[config.mk]
export PLATFORM = asap7
export DESIGN_NAME = lcd_timing_gen
export DESIGN_NICKNAME = d
export VERILOG_FILES = /design/src/rtl/lcd_timing_gen.sv
export SDC_FILE = /design/constraint.sdc
export NUM_CORES = 1
export LEC_CHECK = 0
export BUFFER_PORTS_ARGS = -buffer_cell BUFx3_ASAP7_75t_R
export CORE_UTILIZATION = 53
export CORNER = WC
export CTS_CLUSTER_SIZE = 24
export DETAILED_ROUTE_END_ITERATION = 7
export MAX_ROUTING_LAYER = M5
export PLACE_DENSITY_LB_ADDON = 0.08
export REMOVE_ABC_BUFFERS = 1
export SLEW_MARGIN = 20
export SYNTH_ARGS = -nofsm -noshare
export SYNTH_HDL_FRONTEND = slang
export SYNTH_SLANG_ARGS = --single-unit
[constraint.sdc]
# times in ps, capacitances in fF
create_clock -name clk_pix -period 680 [get_ports clk_pix]
set_clock_uncertainty 5 [all_clocks]
set_input_delay 102 -clock clk_pix [delete_from_list [all_inputs] [get_ports clk_pix]]
set_output_delay 102 -clock clk_pix [all_outputs]
set_load 3 [all_outputs]
[src/rtl/lcd_timing_gen.sv]
// Parametrised LCD timing generator: H/V sync FSMs, early pixel request,
// latency-matched sync/DEN/RGB output, border test mode, interrupts and scroll offsets.
//
// state     | meaning
// ----------+---------------------------------------------
// ST_SYNC   | sync pulse asserted (H_PULSE clocks / V_PULSE lines)
// ST_BP     | back porch
// ST_ACTIVE | visible region, pixels requested
// ST_FP     | front porch, last state before wrap to ST_SYNC
module lcd_timing_gen #(
  parameter int unsigned H_ACTIVE = 800,
  parameter int unsigned H_FP     = 210,
  parameter int unsigned H_PULSE  = 1,
  parameter int unsigned H_BP     = 46,
  parameter int unsigned V_ACTIVE = 480,
  parameter int unsigned V_FP     = 23,
  parameter int unsigned V_PULSE  = 5,
  parameter int unsigned V_BP     = 23,
  parameter bit          SYNC_POL = 1'b0,
  parameter int unsigned PIPE_LAT = 2
) (
  input  logic        clk_pix,
  input  logic        reset,
  output logic        pix_valid,
  output logic [15:0] pix_x,
  output logic [15:0] pix_y,
  input  logic [15:0] pix_rgb,
  input  logic [15:0] offset_x_in,
  input  logic [15:0] offset_y_in,
  output logic [15:0] offset_x,
  output logic [15:0] offset_y,
  input  logic [15:0] line_int_at,
  input  logic        border_en,
  output logic        LCD_HSYNC,
  output logic        LCD_VSYNC,
  output logic        LCD_DEN,
  output logic [4:0]  LCD_R,
  output logic [5:0]  LCD_G,
  output logic [4:0]  LCD_B,
  output logic        frame_int,
  output logic        line_int
);

  function automatic int unsigned max4(input int unsigned a, input int unsigned b,
                                       input int unsigned c, input int unsigned d);
    int unsigned m;
    m = a;
    if (b > m) m = b;
    if (c > m) m = c;
    if (d > m) m = d;
    return m;
  endfunction

  localparam int unsigned H_MAX = max4(H_ACTIVE, H_FP, H_PULSE, H_BP);
  localparam int unsigned V_MAX = max4(V_ACTIVE, V_FP, V_PULSE, V_BP);
  localparam int unsigned H_CW  = (H_MAX > 1) ? $clog2(H_MAX) : 1;
  localparam int unsigned V_CW  = (V_MAX > 1) ? $clog2(V_MAX) : 1;

  localparam logic [H_CW-1:0] H_SYNC_LAST = H_CW'(H_PULSE - 1);
  localparam logic [H_CW-1:0] H_BP_LAST   = H_CW'(H_BP - 1);
  localparam logic [H_CW-1:0] H_ACT_LAST  = H_CW'(H_ACTIVE - 1);
  localparam logic [H_CW-1:0] H_FP_LAST   = H_CW'(H_FP - 1);
  localparam logic [V_CW-1:0] V_SYNC_LAST = V_CW'(V_PULSE - 1);
  localparam logic [V_CW-1:0] V_BP_LAST   = V_CW'(V_BP - 1);
  localparam logic [V_CW-1:0] V_ACT_LAST  = V_CW'(V_ACTIVE - 1);
  localparam logic [V_CW-1:0] V_FP_LAST   = V_CW'(V_FP - 1);

  typedef enum logic [1:0] {
    ST_SYNC   = 2'd0,
    ST_BP     = 2'd1,
    ST_ACTIVE = 2'd2,
    ST_FP     = 2'd3
  } tstate_e;

  tstate_e         h_st_q, h_st_d, v_st_q, v_st_d;
  logic [H_CW-1:0] h_cnt_q, h_cnt_d;
  logic [V_CW-1:0] v_cnt_q, v_cnt_d;
  logic            h_last, v_last, h_wrap, frame_wrap;
  logic            hs_q, hs_d, vs_q, vs_d, den_q, den_d;
  logic [15:0]     rgb_q, rgb_d;
  logic            frame_int_q, frame_int_d, line_int_q, line_int_d;
  logic [15:0]     offset_x_q, offset_x_d, offset_y_q, offset_y_d;
  logic            border0;
  logic [3:0]      stg0, stg_last;

  always_comb begin
    h_last = 1'b0;
    unique case (h_st_q)
      ST_SYNC:   h_last = (h_cnt_q == H_SYNC_LAST);
      ST_BP:     h_last = (h_cnt_q == H_BP_LAST);
      ST_ACTIVE: h_last = (h_cnt_q == H_ACT_LAST);
      ST_FP:     h_last = (h_cnt_q == H_FP_LAST);
      default:   h_last = 1'b1;
    endcase
    v_last = 1'b0;
    unique case (v_st_q)
      ST_SYNC:   v_last = (v_cnt_q == V_SYNC_LAST);
      ST_BP:     v_last = (v_cnt_q == V_BP_LAST);
      ST_ACTIVE: v_last = (v_cnt_q == V_ACT_LAST);
      ST_FP:     v_last = (v_cnt_q == V_FP_LAST);
      default:   v_last = 1'b1;
    endcase

    h_wrap     = h_last && (h_st_q == ST_FP);
    frame_wrap = h_wrap && v_last && (v_st_q == ST_FP);

    h_st_d  = h_st_q;
    h_cnt_d = h_cnt_q + H_CW'(1);
    if (h_last) begin
      h_cnt_d = '0;
      h_st_d  = tstate_e'(h_st_q + 2'd1);
    end

    // The vertical FSM only moves on the last clock of a line.
    v_st_d  = v_st_q;
    v_cnt_d = v_cnt_q;
    if (h_wrap) begin
      v_cnt_d = v_cnt_q + V_CW'(1);
      if (v_last) begin
        v_cnt_d = '0;
        v_st_d  = tstate_e'(v_st_q + 2'd1);
      end
    end
  end

  assign pix_valid = (h_st_q == ST_ACTIVE) && (v_st_q == ST_ACTIVE);
  assign pix_x     = pix_valid ? 16'(h_cnt_q) : 16'd0;
  assign pix_y     = pix_valid ? 16'(v_cnt_q) : 16'd0;

  assign border0 = border_en && pix_valid &&
                   ((h_cnt_q == '0) || (h_cnt_q == H_ACT_LAST) ||
                    (v_cnt_q == '0) || (v_cnt_q == V_ACT_LAST));

  assign stg0 = {h_st_q == ST_SYNC, v_st_q == ST_SYNC, pix_valid, border0};

  generate
    if (PIPE_LAT == 0) begin : g_nodly
      assign stg_last = stg0;
    end else begin : g_dly
      logic [4*PIPE_LAT-1:0] dly_q, dly_d;
      if (PIPE_LAT == 1) begin : g_one
        assign dly_d = stg0;
      end else begin : g_many
        assign dly_d = {dly_q[4*PIPE_LAT-5:0], stg0};
      end
      always_ff @(posedge clk_pix or negedge reset) begin
        if (!reset) dly_q <= '0;
        else        dly_q <= dly_d;
      end
      assign stg_last = dly_q[4*PIPE_LAT-1 -: 4];
    end
  endgenerate

  always_comb begin
    hs_d  = stg_last[3] ^ ~SYNC_POL;
    vs_d  = stg_last[2] ^ ~SYNC_POL;
    den_d = stg_last[1];
    if (!stg_last[1])     rgb_d = 16'h0000;
    else if (stg_last[0]) rgb_d = 16'hFFFF;
    else                  rgb_d = pix_rgb;

    frame_int_d = frame_wrap;
    // Predicted from next-state so the pulse lands on the first visible clock.
    line_int_d  = (h_st_d == ST_ACTIVE) && (h_cnt_d == '0) &&
                  (v_st_d == ST_ACTIVE) && (16'(v_cnt_d) == line_int_at);

    offset_x_d = frame_wrap ? offset_x_in : offset_x_q;
    offset_y_d = frame_wrap ? offset_y_in : offset_y_q;
  end

  always_ff @(posedge clk_pix or negedge reset) begin
    if (!reset) begin
      h_st_q      <= ST_SYNC;
      v_st_q      <= ST_SYNC;
      h_cnt_q     <= '0;
      v_cnt_q     <= '0;
      hs_q        <= ~SYNC_POL;
      vs_q        <= ~SYNC_POL;
      den_q       <= 1'b0;
      rgb_q       <= 16'h0000;
      frame_int_q <= 1'b0;
      line_int_q  <= 1'b0;
      offset_x_q  <= 16'h0000;
      offset_y_q  <= 16'h0000;
    end else begin
      h_st_q      <= h_st_d;
      v_st_q      <= v_st_d;
      h_cnt_q     <= h_cnt_d;
      v_cnt_q     <= v_cnt_d;
      hs_q        <= hs_d;
      vs_q        <= vs_d;
      den_q       <= den_d;
      rgb_q       <= rgb_d;
      frame_int_q <= frame_int_d;
      line_int_q  <= line_int_d;
      offset_x_q  <= offset_x_d;
      offset_y_q  <= offset_y_d;
    end
  end

  assign LCD_HSYNC = hs_q;
  assign LCD_VSYNC = vs_q;
  assign LCD_DEN   = den_q;
  assign LCD_R     = rgb_q[15:11];
  assign LCD_G     = rgb_q[10:5];
  assign LCD_B     = rgb_q[4:0];
  assign frame_int = frame_int_q;
  assign line_int  = line_int_q;
  assign offset_x  = offset_x_q;
  assign offset_y  = offset_y_q;

endmodule

==> metrics.csv, run 1 <==
stage;metric;value;unit
status;status;completed;
global_routing;grt_use_m2;0.213;
yosys;synth_xor_area_frac;0.0384;
detailed_routing;viasPerCell;6.02;
timing;hold_violations;0;
final_layout;areaGrowthSynthToFinish;28.1;%
yosys;synth_comb_area_leader;simple AND/OR/NAND/NOR gates;
floorplan;rows;40;
pwr;vdd_drop_max;1.34;mV
job;maxCapViolCount;0;
global_routing;grt_pass1_wl;2050;µm
min_path;worstHoldStart;border_en;
critical_path;endpoint_kind;primary output;
final_layout;drive_above_1_share;0.430;
placement;dpl.hpwl;977;µm
clock_network;cts.root.buffer_cell;BUFx4;
min_path;min_path_cells;2;
pwr;power_density;1860;mW/mm²
min_path;min_path_type;input port to register;
timing;setup_violations;0;
detailed_routing;dr_wl_m4;138;µm
global_routing;grt-ovfl-total;0;
yosys;synth_fa_ha_area_frac;0;
clock_network;path_clk_slew;38;ps
global_routing;grt_util_m3;0.179;
clock_network;clock_latency;93;ps
placement;gp_congestion;0.568;
detailed_routing;wl_per_cell;1.73;µm
critical_path;arrival;516;ps
critical_path;critPathRequiredTime;573;ps
clock_network;cts_tree;done;
floorplan;fp.dieArea;168;µm²
placement;port_buffers;139;
yosys;syn_area_per_cell;0.146;µm²
clock_network;post-cts-setup-buffer-count;0;
final_layout;final_cell_mix;141 x BUFx3, 84 x DFFASRHQNx1, 84 x TIEHIx1, 77 x INVx1, 49 x OA21x2;
critical_path;path_max_fanout;16;
pwr;p_leak;1.06;µW
critical_path;path_class;register to primary output;
clock_network;clk_path_buf_depth;2;
global_routing;grt_pass1_vias;4366;
global_routing;grt_max_degree;61;
global_routing;gr-max-usage-layer;M2;
yosys;synth-simple-area-share;0.216;
timing;slew_headroom;0.309;
detailed_routing;drc;0;
yosys;synth-compound-area-share;0.135;
clock_network;cts-buffers-inserted;9;
timing;slew_viol_final;0;
critical_path;worst-r2r-cell-count;8;
yosys;synth.distinct_cells;39;
yosys;synth_warnings;1;
final_layout;final_common_cell;BUFx3;
global_routing;grt_usage;0.124;
clock_network;cts.hold.buffers_added;0;
timing;fin_crit;623;ps
clock_network;h-tree-depth;3;
detailed_routing;dr_wl_m3;588;µm
timing;holdWs;18.3;ps
global_routing;use_m4;0.0330;
timing;fin_crit_sh;0.917;
yosys;synth_flop_cell;DFFASRHQNx1;
detailed_routing;wl_m2;468;µm
detailed_routing;routed_wl;1290;µm
timing;rsz0062_at_grt;false;
floorplan;core_area;118;µm²
detailed_routing;drt_iter0_markers;90;
final_layout;final_nets;724;
floorplan;dieWidth;13.0;µm
yosys;ys_seq_elements;84;
detailed_routing;vias;4461;
timing;max_freq;1600;MHz
detailed_routing;drtPass1Iterations;3;
yosys;async_flop_share;1.00;
yosys;syn-instance-count;438;
timing;tns;0;ps
detailed_routing;final_antenna_net_count;0;
floorplan;initial_utilization;0.541;
clock_network;post_cts_resized;0;
floorplan;dieHeight;13.0;µm
clock_network;numClockSinks;84;
critical_path;start_kind;register;
critical_path;r2r_start;h_cnt_q[6];
timing;worst_pin_slew;221;ps
yosys;syn_area;63.8;µm²
yosys;yosysSeqAreaShare;0.499;
floorplan;io_pins;153;
critical_path;critPathLaunch;h_st_q[0];
final_layout;n_fill_cell;663;
final_layout;diodes;0;
cells in the mapped netlist (all sizes together) (3+ instances only):
master,number,share of area
AND2,5,0.0069
AND3,21,0.029
AND4,7,0.011
AND5,5,0.012
AO21,6,0.0082
AOI21,5,0.0091
AOI211,3,0.0082
BUF,40,0.056
DFFASRHQN,84,0.50
INV,77,0.053
NAND2,14,0.020
NOR2,24,0.033
NOR3,4,0.010
OA21,49,0.078
OAI21,7,0.013
OR2,40,0.056
OR3,10,0.014
OR4,7,0.012
OR5,4,0.0073
XNOR2,11,0.028
XOR2,4,0.010
power by group:
part,internal (µW),leakage [µW],total (µW),switching (µW)
clock network,35.4,0.0314,73.1,37.7
logic,6.52,0.871,15.3,7.86
registers,63.3,0.157,63.5,0
total,105,1.06,152,45.5
through the flow:
step / worst slack [ps] / utilization / area [µm²] / total power (µW) / instances
floorplan: 36.0 / - / 64.3 / 70.9 / 493
CTS: 57.2 / 0.693 / 81.7 / 152 / 741
finish: 56.6 / 0.693 / 81.7 / 152 / 741
global route: 33.8 / 0.693 / 81.7 / 157 / 741
global placement: 102 / 0.678 / 79.9 / 80.6 / 726
detailed placement: 94.3 / 0.678 / 79.9 / 80.7 / 726
layout make-up:
class / count / area, µm² / share of cell area
inverters: 77 / 3.37 / 0.0412
multi-input cells: 235 / 24.9 / 0.305
well taps: 80 / 2.33 / 0.0286
clock inverters: 2 / 0.175 / 0.00214
tie cells: 97 / 4.24 / 0.0519
flip-flops and latches: 84 / 31.8 / 0.390
clock buffers: 13 / 1.60 / 0.0196
repair buffers: 153 / 13.2 / 0.162
sequential cells by signal (all words and copies together) (netlist names):
name         flops
LCD_DEN          1
LCD_HSYNC        1
LCD_VSYNC        1
frame_int        1
g_dly.dly_q      8
h_cnt_q         10
h_st_q           2
line_int         1
offset_x        16
offset_y        16
rgb_q           16
v_cnt_q          9
v_st_q           2
logic make-up (layout without fill, tap and decap cells):
family | after synthesis | count (layout)
compound gates | 77 | 77
xor+xnor | 15 | 15
buf+inv | 117 | 245
flops | 84 | 84
other cells | 2 | 97
simple gates | 143 | 143
layer usage:
metal,vias to the layer above,part of all wire
M7,-,0
M6,0,0
M3,294,0.46
M2,2366,0.36
M1,1714,-
M4,87,0.11
M5,0,0.069
critical path, stage by stage, from the launching register on:
cell	delay, ps
DFFASRHQNx1	97
BUFx2	49
INVx1	27
OR4x1	87
BUFx3	72
INVx1	40
BUFx3	41
path summary, 6_finish.rpt:
| kind | slack (ps) | endpoint |
|---|---|---|
| max in group asynchronous | 432 | h_cnt_q[0] |
| min in group asynchronous | 37 | offset_y[5] |
| setup reg to reg | 87 | line_int |
| hold / removal | 18 | g_dly.dly_q[0] |
| hold reg to reg | 57 | LCD_HSYNC |
| setup / recovery | 57 | pix_valid |
Power figures use the tool's default switching activity.
==> run 2, diff against run 1 <==
--- a/config.mk
+++ b/config.mk
@@ -5,8 +5,10 @@
 export SDC_FILE = /design/constraint.sdc
 export NUM_CORES = 1
 export LEC_CHECK = 0
-export BUFFER_PORTS_ARGS = -buffer_cell BUFx3_ASAP7_75t_R
-export CORE_UTILIZATION = 53
+export BUFFER_PORTS_ARGS = -buffer_cell BUFx2_ASAP7_75t_R
+export CELL_PAD_IN_SITES_DETAIL_PLACEMENT = 0
+export CELL_PAD_IN_SITES_GLOBAL_PLACEMENT = 1
+export CORE_UTILIZATION = 41
 export CORNER = WC
 export CTS_CLUSTER_SIZE = 24
 export DETAILED_ROUTE_END_ITERATION = 7
==> run 2 against run 1 <==
  * Setup slack improved by 4.1 ps
  * Combinational power decreased by 5%
  * Critical endpoint unchanged
  * Die area increased by 25%
  * Critical path type unchanged
  * Sequential share of layout area increased by 0.54 points
  * Via count increased by 0.25%
  * Total power decreased by 0.46%
==> metrics.csv, run 2 (synthesized netlist as in run 1, its figures left out) <==
stage;metric;value;unit
final_layout;n_fill_cell;874;
final_layout;areaGrowthSynthToFinish;26.3;%
final_layout;final_nets;726;
final_layout;stdcell_area;80.6;µm²
clock_network;h-tree-depth;3;
detailed_routing;dr_wl_m3;601;µm
detailed_routing;wl_per_cell;1.78;µm
detailed_routing;drc;0;
timing;slew_viol_final;0;
timing;tns;0;ps
clock_network;clk_path_buf_depth;2;
critical_path;crit_family;buffers and inverters;
timing;setup_violations;0;
pwr;sw_frac_of_total;0.308;
timing;fin_crit;619;ps
final_layout;regArea;31.8;µm²
critical_path;critPathRequiredTime;573;ps
floorplan;core_area;151;µm²
critical_path;start_kind;register;
pwr;vdd_drop_max;0.939;mV
detailed_routing;final_antenna_net_count;0;
pwr;combPwrFrac;0.096;
critical_path;slowest_delay;97;ps
critical_path;crit_slowest_cell;DFFASRHQNx1;
global_routing;grt_usage;0.104;
final_layout;diodes;0;
detailed_routing;dr_wl_m4;122;µm
pwr;power_frac_seq;0.420;
critical_path;endpoint_kind;primary output;
min_path;min_path_type;input port to register;
placement;port_buffers;139;
final_layout;final_common_cell;BUFx2;
placement;postPlaceCellArea;78.1;µm²
floorplan;io_pins;153;
detailed_routing;drtPass1Iterations;4;
clock_network;path_clk_slew;38;ps
floorplan;initial_utilization;0.423;
critical_path;critical_path_buf_inv_count;5;
global_routing;grt-ovfl-total;0;
detailed_routing;drt_iter0_markers;129;
critical_path;path_cells;BUFx2 -> INVx1 -> OR4x1 -> BUFx2 -> INVx1 -> BUFx2;
timing;worst_pin_slew;178;ps
clock_network;cts.root.buffer_cell;BUFx4;
placement;gp_congestion;0.566;
pwr;p_leak;0.960;µW
placement;dpl.hpwl;1000;µm
critical_path;arrival;512;ps
clock_network;numClockSinks;84;
critical_path;path_class;register to primary output;
job;maxCapViolCount;0;
detailed_routing;routed_wl;1340;µm
pwr;pwr-share-clk;0.484;
timing;hold_violations;0;
timing;fin_crit_sh;0.911;
final_layout;drive_above_1_share;0.431;
floorplan;rows;45;
clock_network;cts-buffers-inserted;9;
timing;max_freq;1610;MHz
floorplan;fp.dieArea;209;µm²
global_routing;grt_max_degree;66;
clock_network;clock_latency;93;ps
status;status;completed;
final_layout;multiInputGateArea;24.9;µm²
detailed_routing;wl_m2;531;µm
pwr;p_int;104;µW
pwr;power.switching;46.6;µW
clock_network;cts_tree;done;
global_routing;grt_pass1_vias;4310;
floorplan;dieHeight;14.5;µm
global_routing;grt_pass1_wl;2130;µm
critical_path;path_max_fanout;20;
timing;slew_headroom;0.445;
clock_network;post_cts_resized;0;
critical_path;path_common_cell;BUFx2;
final_layout;final_cell_mix;151 x BUFx2, 84 x DFFASRHQNx1, 84 x TIEHIx1, 77 x INVx1, 49 x OA21x2;
pwr;power_density;1880;mW/mm²
timing;rsz0062_at_grt;false;
detailed_routing;vias;4472;
floorplan;dieWidth;14.5;µm
detailed_routing;viasPerCell;5.94;
## run 2: changes by cell type in the layout (fill, tap and decap cells not counted), sizes merged
cell	previous run	this run
BUF	166	168
## run 2: worst paths after layout
check                                       to  slack [ps]  cells after the start            from
worst max-delay path                 pix_valid          61                      6       h_st_q[0]
worst min-delay path            g_dly.dly_q[0]          22                      2       border_en
worst max register to register     offset_y[6]          87                      7      v_cnt_q[6]
worst min register to register       LCD_VSYNC          58                      0  g_dly.dly_q[6]
max in group asynchronous            LCD_HSYNC         491                      4           reset
min in group asynchronous           v_cnt_q[5]          29                      2           reset
## run 2: area by class of cell
| type | instances | share of cell area |
|---|---|---|
| clock inverter | 2 | 0.00235 |
| multi-input combinational | 235 | 0.309 |
| timing repair buffer | 155 | 0.147 |
| inverter | 77 | 0.0418 |
| tap | 90 | 0.0326 |
| tie | 97 | 0.0527 |
| clock buffer | 13 | 0.0195 |
| sequential | 84 | 0.395 |
## run 2: what timing repair did
action / 4_1_cts / 5_1_grt
hold endpoints to repair: 0 / 2
setup buffers: 0 / 0
hold buffers: 0 / 1
## run 2: worst reg2reg max path, delay by kind of cell (launching register included)
family / cells / stage delay (ps)
AO/OA/AOI/OAI: 2 / 114
buffers and inverters: 1 / 72
flip-flops: 1 / 133
AND/OR/NAND/NOR: 4 / 242
## run 2: routing by layer
metal	track usage	share of wire
M7	-	0
M6	-	0
M5	0.0401	0.065
M4	0.0221	0.091
M2	0.184	0.40
M3	0.148	0.45
## run 2: per-stage QoR
step / total power [µW] / utilization / std cells / worst slack, ps / hold slack (ps)
after floorplan: 70.9 / - / 493 / 36.0 / 54.2
after global placement: 79.0 / 0.518 / 735 / 96.6 / 57.0
after detailed placement: 79.0 / 0.518 / 735 / 95.4 / 58.6
after CTS: 152 / 0.529 / 750 / 56.3 / 18.0
after global routing: 157 / 0.534 / 753 / 37.8 / 12.1
final: 151 / 0.534 / 753 / 60.7 / 21.8
## run 2: power by group through the flow
stage               Combinational [µW]  Sequential [µW]  Clock [µW]
floorplan                         5.34             65.6           0
global placement                  13.4             65.6           0
detailed placement                13.4             65.6           0
CTS                               13.5             63.5        74.7
global route                      15.5             63.4        78.5
finish                            14.5             63.5        73.1
